### config.mk
export PLATFORM = ihp-sg13g2
export DESIGN_NAME = pattern_det_multi
export DESIGN_NICKNAME = d
export VERILOG_FILES = /design/src/rtl/pattern_det_multi_pkg.sv /design/src/rtl/pattern_det_chan.sv /design/src/rtl/pattern_det_multi.sv
export SDC_FILE = /design/constraint.sdc
export NUM_CORES = 1
export LEC_CHECK = 0
export BUFFER_PORTS_ARGS = -buffer_cell sg13g2_buf_2
export CORE_UTILIZATION = 31
export DETAILED_ROUTE_END_ITERATION = 10
export PLACE_DENSITY = 0.52
export SLEW_MARGIN = 10
export SYNTH_ARGS = -nofsm -noshare
export SYNTH_HDL_FRONTEND = slang
export SYNTH_SLANG_ARGS = --single-unit
### constraint.sdc
create_clock -name clk -period 2.9 [get_ports clk]
set_input_delay 0.435 -clock clk [delete_from_list [all_inputs] [get_ports clk]]
set_output_delay 0.435 -clock clk [all_outputs]
set_load 0.01 [all_outputs]
### src/rtl/pattern_det_multi_pkg.sv
// Shared constants and helpers for the
// multi-channel serial pattern detector.
package pattern_det_multi_pkg;

  localparam logic MODE_OVERLAP    = 1'b0;
  localparam logic MODE_NONOVERLAP = 1'b1;

  function automatic int fill_w(input int n);
    return (n <= 2) ? 1 : $clog2(n);
  endfunction

endpackage

### src/rtl/pattern_det_chan.sv
// One detector channel: history shift register,
// fill tracker, pattern compare and match counter.
module pattern_det_chan
  import pattern_det_multi_pkg::*;
#(
  parameter int                   PATTERN_W = 4,
  parameter logic [PATTERN_W-1:0] PATTERN   = 4'b1011,
  parameter int                   CNT_W     = 8
) (
  input  logic             clk,
  input  logic             rst_n,
  input  logic             en_i,
  input  logic             bit_i,
  input  logic             s_i,
  input  logic             clr_i,
  output logic             match_o,
  output logic [CNT_W-1:0] count_o,
  output logic             sat_o
);

  localparam int FW = fill_w(PATTERN_W);
  localparam logic [FW-1:0] FULL = FW'(PATTERN_W - 1);
  localparam logic [CNT_W-1:0] CMAX = '1;

  logic [PATTERN_W-2:0] hist_q, hist_d;
  logic [FW-1:0]        fill_q, fill_d;
  logic [CNT_W-1:0]     cnt_q, cnt_d, cnt_inc;
  logic                 match_q, match_d;
  logic                 sat_q, sat_d;
  logic [PATTERN_W-1:0] win;
  logic                 hit;

  always_comb begin
    win     = {hist_q, bit_i};
    hit     = (fill_q == FULL) && (win == PATTERN);
    cnt_inc = cnt_q + 1'b1;
    hist_d  = hist_q;
    fill_d  = fill_q;
    match_d = 1'b0;
    cnt_d   = cnt_q;
    sat_d   = sat_q;
    if (en_i) begin
      match_d = hit;
      hist_d  = win[PATTERN_W-2:0];
      unique case (1'b1)
        hit && (s_i == MODE_NONOVERLAP): fill_d = '0;
        fill_q != FULL: fill_d = fill_q + 1'b1;
        default: ;
      endcase
    end
    // clear wins over a coincident hit; the pulse still goes out
    if (clr_i) begin
      cnt_d = '0;
      sat_d = 1'b0;
    end else if (en_i && hit && cnt_q != CMAX) begin
      cnt_d = cnt_inc;
      if (cnt_inc == CMAX) sat_d = 1'b1;
    end
  end

  always_ff @(posedge clk or negedge rst_n) begin
    if (!rst_n) begin
      hist_q  <= '0;
      fill_q  <= '0;
      match_q <= 1'b0;
      cnt_q   <= '0;
      sat_q   <= 1'b0;
    end else begin
      hist_q  <= hist_d;
      fill_q  <= fill_d;
      match_q <= match_d;
      cnt_q   <= cnt_d;
      sat_q   <= sat_d;
    end
  end

  assign match_o = match_q;
  assign count_o = cnt_q;
  assign sat_o   = sat_q;

endmodule

### src/rtl/pattern_det_multi.sv
// Multi-channel serial pattern detector with
// per-channel saturating match counters.
module pattern_det_multi
  import pattern_det_multi_pkg::*;
#(
  parameter int                   CH        = 2,
  parameter int                   PATTERN_W = 4,
  parameter logic [PATTERN_W-1:0] PATTERN   = 4'b1011,
  parameter int                   CNT_W     = 8
) (
  input  logic                clk,
  input  logic                rst_n,
  input  logic                en,
  input  logic [CH-1:0]       i,
  input  logic                s,
  input  logic                clr,
  output logic [CH-1:0]       match,
  output logic [CH*CNT_W-1:0] count,
  output logic [CH-1:0]       sat
);

  for (genvar k = 0; k < CH; k++) begin : g_ch
    pattern_det_chan #(
      .PATTERN_W (PATTERN_W),
      .PATTERN   (PATTERN),
      .CNT_W     (CNT_W)
    ) u_chan (
      .clk     (clk),
      .rst_n   (rst_n),
      .en_i    (en),
      .bit_i   (i[k]),
      .s_i     (s),
      .clr_i   (clr),
      .match_o (match[k]),
      .count_o (count[k*CNT_W +: CNT_W]),
      .sat_o   (sat[k])
    );
  end

endmodule

==> Word-level counts from Yosys, hierarchy flattened <==
Cells that the tools add are included.
{ "totals": {"register_bits": 30, "out_inout_bits": 20} }
{ "op_classes": {"n_eq_ne": 10, "muxes": 14, "addsub": 4, "n_reduce_logical": 18} }
{ "ops": {"columns": ["op", "n"], "rows": [
  ["$mux W8", 4],
  ["$add A8 B1 Y8 const B", 2],
  ["$eq A8 B8 Y1 const B", 2],
  ["$ne A8 B8 Y1 const B", 2],
  ["$reduce_bool A2 Y1", 6],
  ["$eq A4 B4 Y1 const B", 2],
  ["$logic_and A1 B1 Y1", 8],
  ["$mux W1", 8],
  ["$pmux W2 S2", 2],
  ["$reduce_and A2 Y1", 4],
  ["$add A2 B1 Y2 const B", 2],
  ["$eq A2 B2 Y1 const B", 2],
  ["$ne A2 B2 Y1 const B", 2]
]} }

==> Depth between registers and ports, before layout <==
Gate-level depths: netlist of the first run.
{ "depth": {"word_depth": 6, "ltp_mapped": 5, "mapped_depth_nobuf": 5} }

==> By module <==
From an unflattened synthesis of the first run, not the netlist that was laid out.
{ "hier_totals": {"cells_unflattened": 142, "area_unflattened_um2": 2714.2} }
{ "by_module_without_submodules": {"columns": ["module", "cells_per_inst", "instances", "area_per_inst_um2"], "rows": [
  ["pattern_det_chan", 71, 2, 1357.1]
]} }

==> Least setup slack after synthesis of the first run <==
Ideal clock, no wire load.
{ "synth_path": {"path_kind": "input-to-reg", "from": "input i[0]", "to": "register g_ch[0].u_chan.cnt_q[1]", "arrival_time_ps": 1113, "path_slack_ps": 1666, "t_required_ps": 2778, "path_stages": 4, "setup_time_ps": 122, "path_cell_list": "nand4_1 > nor3_2 > nor2b_2 > mux2_1"} }
{ "synth_between": {"elab_chain_len": 5} }
{ "synth_rtl": {"columns": ["element", "line", "source"], "rows": [
  ["start: declaration", "pattern_det_multi.sv:14", "input logic [CH-1:0] i,"],
  ["$eq A4 B4 Y1", "pattern_det_chan.sv:35", "hit = (fill_q == FULL) && (win == PATTERN);"],
  ["$logic_and A1 B1 Y1", "pattern_det_chan.sv:35", null],
  ["$logic_and A1 B1 Y1 (2 in series)", "pattern_det_chan.sv:55", "end else if (en_i && hit && cnt_q != CMAX) begin"],
  ["$reduce_bool A2 Y1 (no source line)", null, null],
  ["end signal: assignment", "pattern_det_chan.sv:72", "cnt_q <= cnt_d;"],
  ["end: declaration", "pattern_det_chan.sv:27", "logic [CNT_W-1:0] cnt_q, cnt_d, cnt_inc;"]
]} }
No other way between the ends.
A chain may end at the register's enable or synchronous reset.

==> Final worst setup path of the first run <==
{ "layout_path": {"from": "input en", "to": "register g_ch[1].u_chan.cnt_q[3]"} }
{ "layout_between": {"elab_chain_len": 3} }
{ "layout_rtl": {"columns": ["element", "line", "source"], "rows": [
  ["start: declaration", "pattern_det_multi.sv:13", "input logic en,"],
  ["$logic_and A1 B1 Y1 (2 in series)", "pattern_det_chan.sv:55", null],
  ["$reduce_bool A2 Y1 (no source line)", null, null],
  ["end signal: assignment", "pattern_det_chan.sv:72", null],
  ["end: declaration", "pattern_det_chan.sv:27", null]
]} }
No other way between the ends.

==> reports/qor.yml, run 1 <==
outcome:
  status: "finished clean"
timing:
  tightestPinTransition_ns: 0.308
  hold_viol_final: 0
  slew_viol_final: 0
  rsz0062_at_grt: "false"
  finalCritPeriodShare_pct: 48.8
  period_minus_slack_ns: 1.41
  skew_ns: 0.00331
  drv_fanout: 0
  relSlewSlack_pct: 87.7
  setup_viol: 0
  fin_setup_tns_ns: 0
  clock.fmax_mhz: 707
yosys:
  synthCells: 142
  synth.largest_area_cell: "dfrbpq_1"
  synth.distinct_cells: 26
  seq_area_frac_synth_pct: 57.2
  syn_area_um2: 2570
  yosys_warnings: 1
  yosys.area.top_type_share_pct: 57.2
  syn_avg_cell_area_um2: 18.1
  synthTopCellsByArea: "dfrbpq_1, mux2_1, a21oi_1"
  syn-num-nets: 149
  ys_ff_latch: 30
floorplanning:
  nWellTaps: 0
  die-area_um2: 15900
  start_util_pct: 32.6
  die_w_um: 126
  die_h_um: 126
  io_pins: 27
  core_area_um2: 7890
  row_count: 23
global_routing:
  overflow: 0
  grt_max_degree: 9
  grt_pass1_wl_um: 7330
  track_usage_pct: 4.30
  antenna_found_initial: 0
  first_global_vias: 1177
worst_setup_path:
  critPathKind: "input port to register"
  critPathRequiredTime_ns: 2.98
  cp-end-kind: "register"
  cpMostUsedCell: "buf_1"
  path_delay_family: "simple AND/OR/NAND/NOR gates"
  crit_path_start_kind: "input port"
  cpPeakStageDelay_ns: 0.19
  critPathBufInv: 3
  slowest_stage: "buf_1"
  path_cells: "buf_2 > buf_1 > nand3b_1 > or3_1 > buf_1 > or4_1 > a21oi_1"
  worstPathMaxFanout: 8
  cp_data_arrival_time_ns: 1.50
routing:
  via_per_inst: 6.26
  drtPass1Iterations: 4
  num_vias: 1133
  drc_errors: 0
  wl_metal4_um: 70
  ant_nets: 0
  highest_layer: "Metal4"
  drt_iter0_markers: 32
  wl_metal2_um: 2420
  wire_per_inst_um: 24.7
  wl_metal3_um: 1980
  wl_um: 4470
cts:
  postCtsSetupBuffers: 0
  clockRootBuffer: "buf_4"
  cts_buffers: 9
  clock-sinks: 30
  clk_latency_ns: 0.22
  clockBufferDepth: 2
  post_cts_resized: 0
  tritoncts: "done"
  clkTransAtPathRegs_ns: 0.04
  cts_max_level: 3
  cts_hold_buf: 0
placement:
  place_congestion: 0.499
  portBuffers: 26
  dp_hpwl_um: 3370
cells_and_area:
  final_util_pct: 37.5
  areaGrowthSynthToFinish_pct: 15.2
  final_nets: 188
  multiInputGateArea_um2: 953
  final_cell_mix: "dfrbpq_1, buf_2, inv_1, a21oi_1, buf_1"
  drive_above_1_share_pct: 22.1
  nFillCells: 507
  diodes: 0
  final_common_cell: "dfrbpq_1"
  register_area_um2: 1470
flow_run:
  maxCapViolations: 0
pwr:
  cellLeakagePower_nw: 318
  power_w: 0.000829
  p_per_area_nw_per_um2: 280
  irDropWorstVdd_uv: 1190
hold_path:
  min_path_type: "register to register"
worst paths after layout:
path | from | end | slack [ns] | depth (start not counted)
min in group asynchronous | rst_n | g_ch[0].u_chan.count_o[5] | 0.61 | 2
min | g_ch[0].u_chan.sat_o | g_ch[0].u_chan.sat_o | 0.29 | 2
min reg2reg | g_ch[0].u_chan.sat_o | g_ch[0].u_chan.sat_o | 0.29 | 2
max | en | g_ch[1].u_chan.count_o[3] | 1.49 | 7
max reg2reg | g_ch[0].u_chan.hist_q[0] | g_ch[0].u_chan.count_o[1] | 1.73 | 5
max in group asynchronous | rst_n | g_ch[1].u_chan.match_o | 1.97 | 3
cells by family (layout without fill, tap and decap cells):
family	Yosys count	count (layout)	share of synthesized area (%)
AND/OR/NAND/NOR	51	51	19.9
multiplexers	9	9	6.36
flip-flops	30	30	57.2
AO/OA/AOI/OAI	28	28	10.8
buffers and inverters	24	63	5.72
Yosys cell counts:
master,count
nor2_2,1
inv_1,16
nand2_1,9
or3_1,2
dfrbpq_1,30
mux2_1,9
nor2_1,7
buf_1,7
a221oi_1,3
buf_2,1
a22oi_1,4
and4_1,2
and2_1,2
nor3_1,5
o21ai_1,9
a21oi_1,12
nor2b_2,1
nor2b_1,1
nand4_1,5
and3_1,1
or4_1,2
or2_2,1
nor3_2,2
nand3b_1,3
nand3_1,5
nor4_1,2
sequential cells by signal, indices dropped and copies added (netlist names):
name,cells
g_ch.u_chan.count_o,16
g_ch.u_chan.hist_q,6
g_ch.u_chan.fill_q,4
g_ch.u_chan.match_o,2
g_ch.u_chan.sat_o,2
routing by layer:
metal,vias to the layer above,GRT usage [%]
Metal2,514,11.3
Metal4,0,0
Metal1,601,-
Metal3,18,6.53
Metal5,-,0
report_power, final:
part | switching [W] | internal [W]
Clock | 0.0000991 | 0.000115
Sequential | 0.00000678 | 0.000572
Combinational | 0.0000187 | 0.0000168
metrics by stage:
step	cell area [um2]	hold WS, ns	worst slack, ns	cells
final	2960	0.291	1.49	181
after floorplan	2570	0.268	1.67	142
after global routing	2960	0.324	1.44	181
after global placement	2820	0.285	1.34	170
after detailed placement	2820	0.283	1.28	170
after CTS	2960	0.297	1.50	181
cell type report:
class,instances,area share (%)
multi-input combinational,88,32.2
clock buffer,9,4.41
timing repair buffer,36,10.4
inverter,16,2.94
clock inverter,2,0.368
sequential,30,49.7
worst min-delay path, cell delays in order, from the launching register on:
cell and delay, ns:
dfrbpq_1 0.18, inv_1 0.03, a21oi_1 0.05
(Power assumes the default switching activity.)
==> run 2, diff against run 1 <==
clock period = 1.43 ns   (was 2.9 ns; I/O delays follow)
==> reports/qor.yml, run 2 (same netlist as run 1, synthesis figures left out) <==
outcome:
  status: "finished clean"
routing:
  wl_metal2_um: 2450  # +1.5%
  ant_nets: 0  # unchanged
  wire_per_inst_um: 24.6  # -0.25%
  wl_um: 4510  # +0.85%
  drtPass1Iterations: 4  # unchanged
  via_per_inst: 6.21  # -0.74%
  num_vias: 1137  # +0.35%
  drt_iter0_markers: 33  # +3.1%
  wl_metal3_um: 1970  # -0.45%
  highest_layer: "Metal4"
  wl_metal4_um: 81  # +16%
  drc_errors: 0  # unchanged
timing:
  setup_viol: 0  # unchanged
  slew_viol_final: 0  # unchanged
  period_minus_slack_ns: 1.12
  holdWs_ns: 0.142  # -0.149 ns
  finalCritPeriodShare_pct: 78.3
  fin_setup_tns_ns: 0  # unchanged
  skew_ns: 0.00316  # -0.000150 ns
  drv_fanout: 0  # unchanged
  rsz0062_at_grt: "false"
  hold_viol_final: 0  # unchanged
  clock.fmax_mhz: 893
  tightestPinTransition_ns: 0.274  # -0.0341 ns
  relSlewSlack_pct: 89.1  # +1.4 points
pwr:
  power_w: 0.00168  # +100%
  irDropWorstVdd_uv: 2390  # +100%
  cellLeakagePower_nw: 316  # -0.61%
  p_per_area_nw_per_um2: 563  # +100%
cells_and_area:
  finalNonFillerCells: 183  # +1.1%
  final_cell_mix: "dfrbpq_1, buf_2, inv_1, a21oi_1, buf_1"
  diodes: 0  # unchanged
  areaGrowthSynthToFinish_pct: 16.0
  drive_above_1_share_pct: 22.4  # +0.30 points
  largest_reg_flops: 16  # unchanged
  register_area_um2: 1470  # unchanged
  final_common_cell: "dfrbpq_1"
  nFillCells: 511  # +0.79%
  final_nets: 190  # +1.1%
  multiInputGateArea_um2: 953  # unchanged
placement:
  dp_cells: 172  # +1.2%
  place_congestion: 0.499  # about the same
  dp_hpwl_um: 3380  # +0.34%
  portBuffers: 26  # unchanged
cts:
  cts_hold_buf: 0  # unchanged
  cts_max_level: 3  # unchanged
  clk_latency_ns: 0.22  # about the same
  postCtsSetupBuffers: 0  # unchanged
  clockBufferDepth: 2  # unchanged
  clock-sinks: 30  # unchanged
  post_cts_resized: 0  # unchanged
  clockRootBuffer: "buf_4"
  cts_buffers: 9  # unchanged
  tritoncts: "done"
  clkTransAtPathRegs_ns: 0.04  # about the same
worst_setup_path:
  slowest_stage: "or3_1"
  critPathRequiredTime_ns: 1.53  # -1.45 ns
  cp_data_arrival_time_ns: 1.22  # -0.28 ns
  cpMostUsedCell: "or3_1"
  crit_path_start_kind: "register"
  cpPeakStageDelay_ns: 0.28  # +0.09 ns
  worstPathMaxFanout: 8  # unchanged
  r2r_cells: 5  # unchanged
  path_cells: "nand4_1 > or3_1 > buf_1 > or3_1 > a21oi_1"
  critPathKind: "register to register"
  crit_start: "g_ch[1].u_chan.fill_q[0]"
  critPathBufInv: 1  # -2
  path_delay_family: "simple AND/OR/NAND/NOR gates"
  cp.depth: 5  # -2
  rr_startpoint: "g_ch[1].u_chan.fill_q[0]"
  cp-end-kind: "register"
hold_path:
  min_path_type: "input port to register"
  whs_path_depth: 2  # unchanged
  min_from: "clr"
global_routing:
  grt_pass1_wl_um: 6900  # -5.8%
  grt_max_degree: 9  # unchanged
  overflow: 0  # unchanged
  antenna_found_initial: 0  # unchanged
  first_global_vias: 1121  # -4.8%
  track_usage_pct: 4.21  # -0.091 points
floorplanning:
  die_h_um: 126  # unchanged
  nWellTaps: 0  # unchanged
  die_w_um: 126  # unchanged
  row_count: 23  # unchanged
  io_pins: 27  # unchanged
  die-area_um2: 15900  # unchanged
  start_util_pct: 32.6  # unchanged
  core_area_um2: 7890  # unchanged
flow_run:
  maxCapViolations: 0  # unchanged
run 2: final timing paths:
| check | to | slack, ns |
|---|---|---|
| min in group asynchronous | g_ch[0].u_chan.count_o[5] | 0.22 |
| setup reg to reg | g_ch[1].u_chan.count_o[2] | 0.31 |
| max in group asynchronous | g_ch[1].u_chan.hist_q[1] | 0.78 |
| setup / recovery | g_ch[1].u_chan.count_o[2] | 0.31 |
| hold / removal | g_ch[0].u_chan.sat_o | 0.14 |
| hold reg to reg | g_ch[0].u_chan.sat_o | 0.29 |
run 2: routing by layer:
layer,vias up,global-route usage (%)
Metal3,24,6.44
Metal4,0,0
Metal2,506,11.0
Metal5,-,0
Metal1,607,-
run 2: cell type report:
type / count / share of cell area, %
clock buffers: 9 / 4.38
clock inverters: 2 / 0.365
inverters: 16 / 2.92
multi-input cells: 88 / 32.0
flip-flops and latches: 30 / 49.3
repair buffers: 38 / 11.1
run 2: power by group:
part / total [W] / internal [W] / switching (W)
registers: 0.00117 / 0.00116 / 0.0000137
clock network: 0.000430 / 0.000233 / 0.000197
logic: 0.0000735 / 0.0000354 / 0.0000381
total: 0.00168 / 0.00143 / 0.000248
run 2: stage by stage:
stage / util [%] / cell area (um2) / worst slack (ns)
2_1_floorplan: - / 2570 / 0.416
3_3_place_gp: 36.0 / 2840 / 0.292
3_5_place_dp: 36.0 / 2840 / 0.279
4_1_cts: 37.8 / 2980 / 0.315
5_1_grt: 37.8 / 2980 / 0.222
6_report: 37.8 / 2980 / 0.310
==> run 3, diff against run 2 <==
clock period = 1.05 ns   (was 1.43 ns; I/O delays follow)
==> reports/qor.yml, run 3 (same netlist as run 1, synthesis figures left out) <==
outcome:
  status: "finished clean"
routing:
  num_vias: 1196  # +5.2%
  wire_per_inst_um: 24.0  # -2.7%
  wl_metal4_um: 49  # -40%
  drt_iter0_markers: 42  # +27%
  wl_metal2_um: 2610  # +6.3%
  drc_errors: 0  # unchanged
  ant_nets: 0  # unchanged
  wl_um: 4770  # +5.8%
  via_per_inst: 6.01  # -3.3%
  wl_metal3_um: 2110  # +7.0%
  drtPass1Iterations: 3  # -1
floorplanning:
  row_count: 23  # unchanged
  die_w_um: 126  # unchanged
  nWellTaps: 0  # unchanged
  die-area_um2: 15900  # unchanged
  die_h_um: 126  # unchanged
  core_area_um2: 7890  # unchanged
  io_pins: 27  # unchanged
  start_util_pct: 32.6  # unchanged
cells_and_area:
  nFillCells: 493  # -3.5%
  final_nets: 206  # +8.4%
  diodes: 0  # unchanged
  register_area_um2: 1480  # +0.49%
  final_cell_mix: "buf_2, dfrbpq_1, buf_1, inv_1, a21oi_1"
  multiInputGateArea_um2: 969  # +1.7%
  drive_above_1_share_pct: 27.6  # +5.2 points
  areaGrowthSynthToFinish_pct: 22.9
  largest_reg_flops: 16  # unchanged
  final_common_cell: "buf_2"
timing:
  finalCritPeriodShare_pct: 95.5  # +17 points
  hold_viol_final: 0  # unchanged
  skew_ns: 0.00341  # +0.000249 ns
  slew_viol_final: 0  # unchanged
  holdWs_ns: 0.108  # -0.0335 ns
  setup_viol: 0  # unchanged
  period_minus_slack_ns: 1.00  # -0.117 ns
  fin_ws_ns: 0.0474  # -0.263 ns
  rsz0062_at_grt: "true"
  tightestPinTransition_ns: 0.235  # -0.0394 ns
  clock.fmax_mhz: 997  # +12%
  drv_fanout: 0  # unchanged
  relSlewSlack_pct: 90.6  # +1.6 points
worst_setup_path:
  rrSetupSlack_ns: 0.05  # -0.26 ns
  worstPathMaxFanout: 4  # -4
  cp-end-kind: "register"
  crit_path_start_kind: "register"
  critPathKind: "register to register"
  critPathRequiredTime_ns: 1.13  # -0.40 ns
  cp_data_arrival_time_ns: 1.08  # -0.14 ns
global_routing:
  first_global_vias: 1236  # +10%
  track_usage_pct: 4.37  # +0.16 points
  overflow: 0  # unchanged
  grt_pass1_wl_um: 7380  # +6.9%
  grt_max_degree: 9  # unchanged
  antenna_found_initial: 0  # unchanged
cts:
  clkTransAtPathRegs_ns: 0.04  # about the same
  clock-sinks: 30  # unchanged
  cts_buffers: 9  # unchanged
  cts_hold_buf: 0  # unchanged
  clockRootBuffer: "buf_4"
  clockBufferDepth: 2  # unchanged
  cts_max_level: 3  # unchanged
  clk_latency_ns: 0.22  # about the same
  tritoncts: "done"
pwr:
  irDropWorstVdd_uv: 3800  # +59%
  p_per_area_nw_per_um2: 727  # +29%
  power_w: 0.00230  # +37%
  cellLeakagePower_nw: 310  # -2.0%
placement:
  dpl_worst_slack_ns: 0.0136  # -0.266 ns
  place_congestion: 0.496  # -0.50%
  portBuffers: 26  # unchanged
  dp_hpwl_um: 3520  # +4.0%
hold_path:
  min_path_type: "input port to register"
flow_run:
  maxCapViolations: 0  # unchanged
## run 3: cell count changes in the layout (fill, tap and decap cells not counted), sizes merged
| cell | delta |
|---|---|
| buf | +16 |
## run 3: final cells by class
cell class / instances / share of cell area, %
clock buffer: 9 / 4.14
multi-input combinational: 88 / 30.7
inverter: 16 / 2.82
clock inverter: 2 / 0.345
timing repair buffer: 54 / 15.2
sequential: 30 / 46.8
## run 3: report_power, final
group / internal, W / switching [W] / total [W]
clock network: 0.000318 / 0.000266 / 0.000584
registers: 0.00158 / 0.0000176 / 0.00160
logic: 0.0000533 / 0.0000560 / 0.000109
## run 3: metrics by stage
step	cells	TNS [ns]	area, um2	util, %
after global routing	199	-0.218	3160	40.0
after floorplan	142	0	2570	-
after CTS	193	0	3050	38.7
final	199	0	3160	40.0
after detailed placement	182	0	2910	36.9
after global placement	182	0	2910	36.9
## run 3: worst paths after layout
| check | start | end | depth (start not counted) |
|---|---|---|---|
| setup reg to reg | g_ch[0].u_chan.count_o[2] | g_ch[0].u_chan.count_o[2] | 5 |
| setup / recovery | g_ch[0].u_chan.count_o[2] | g_ch[0].u_chan.count_o[2] | 5 |
| max in group asynchronous | rst_n | g_ch[0].u_chan.hist_q[2] | 2 |
| hold / removal | clr | g_ch[0].u_chan.count_o[7] | 2 |
| min in group asynchronous | rst_n | g_ch[0].u_chan.count_o[7] | 1 |
| hold reg to reg | g_ch[0].u_chan.sat_o | g_ch[0].u_chan.sat_o | 2 |
## run 3: worst max-delay path: stages (launching register included)
cell,delay [ns]
dfrbpq_1,0.20
nand3_1,0.18
nor3_2,0.18
nor2b_2,0.08
buf_1,0.08
a221oi_1,0.14
## run 3: repair_timing
item | CTS | global route
setup buffers | 0 | 6
resized for setup | 0 | 14
pin swaps | 1 | 13
endpoints found under the setup margin | 1 | 17
hold endpoints to repair | 0 | 0
## run 3: per-layer routing
layer | up-vias | share of wire [%] | global-route usage [%]
Metal5 | - | 0 | 0
Metal4 | 0 | 1.0 | 0
Metal3 | 13 | 44 | 7.14
Metal2 | 544 | 55 | 10.8
Metal1 | 639 | - | -
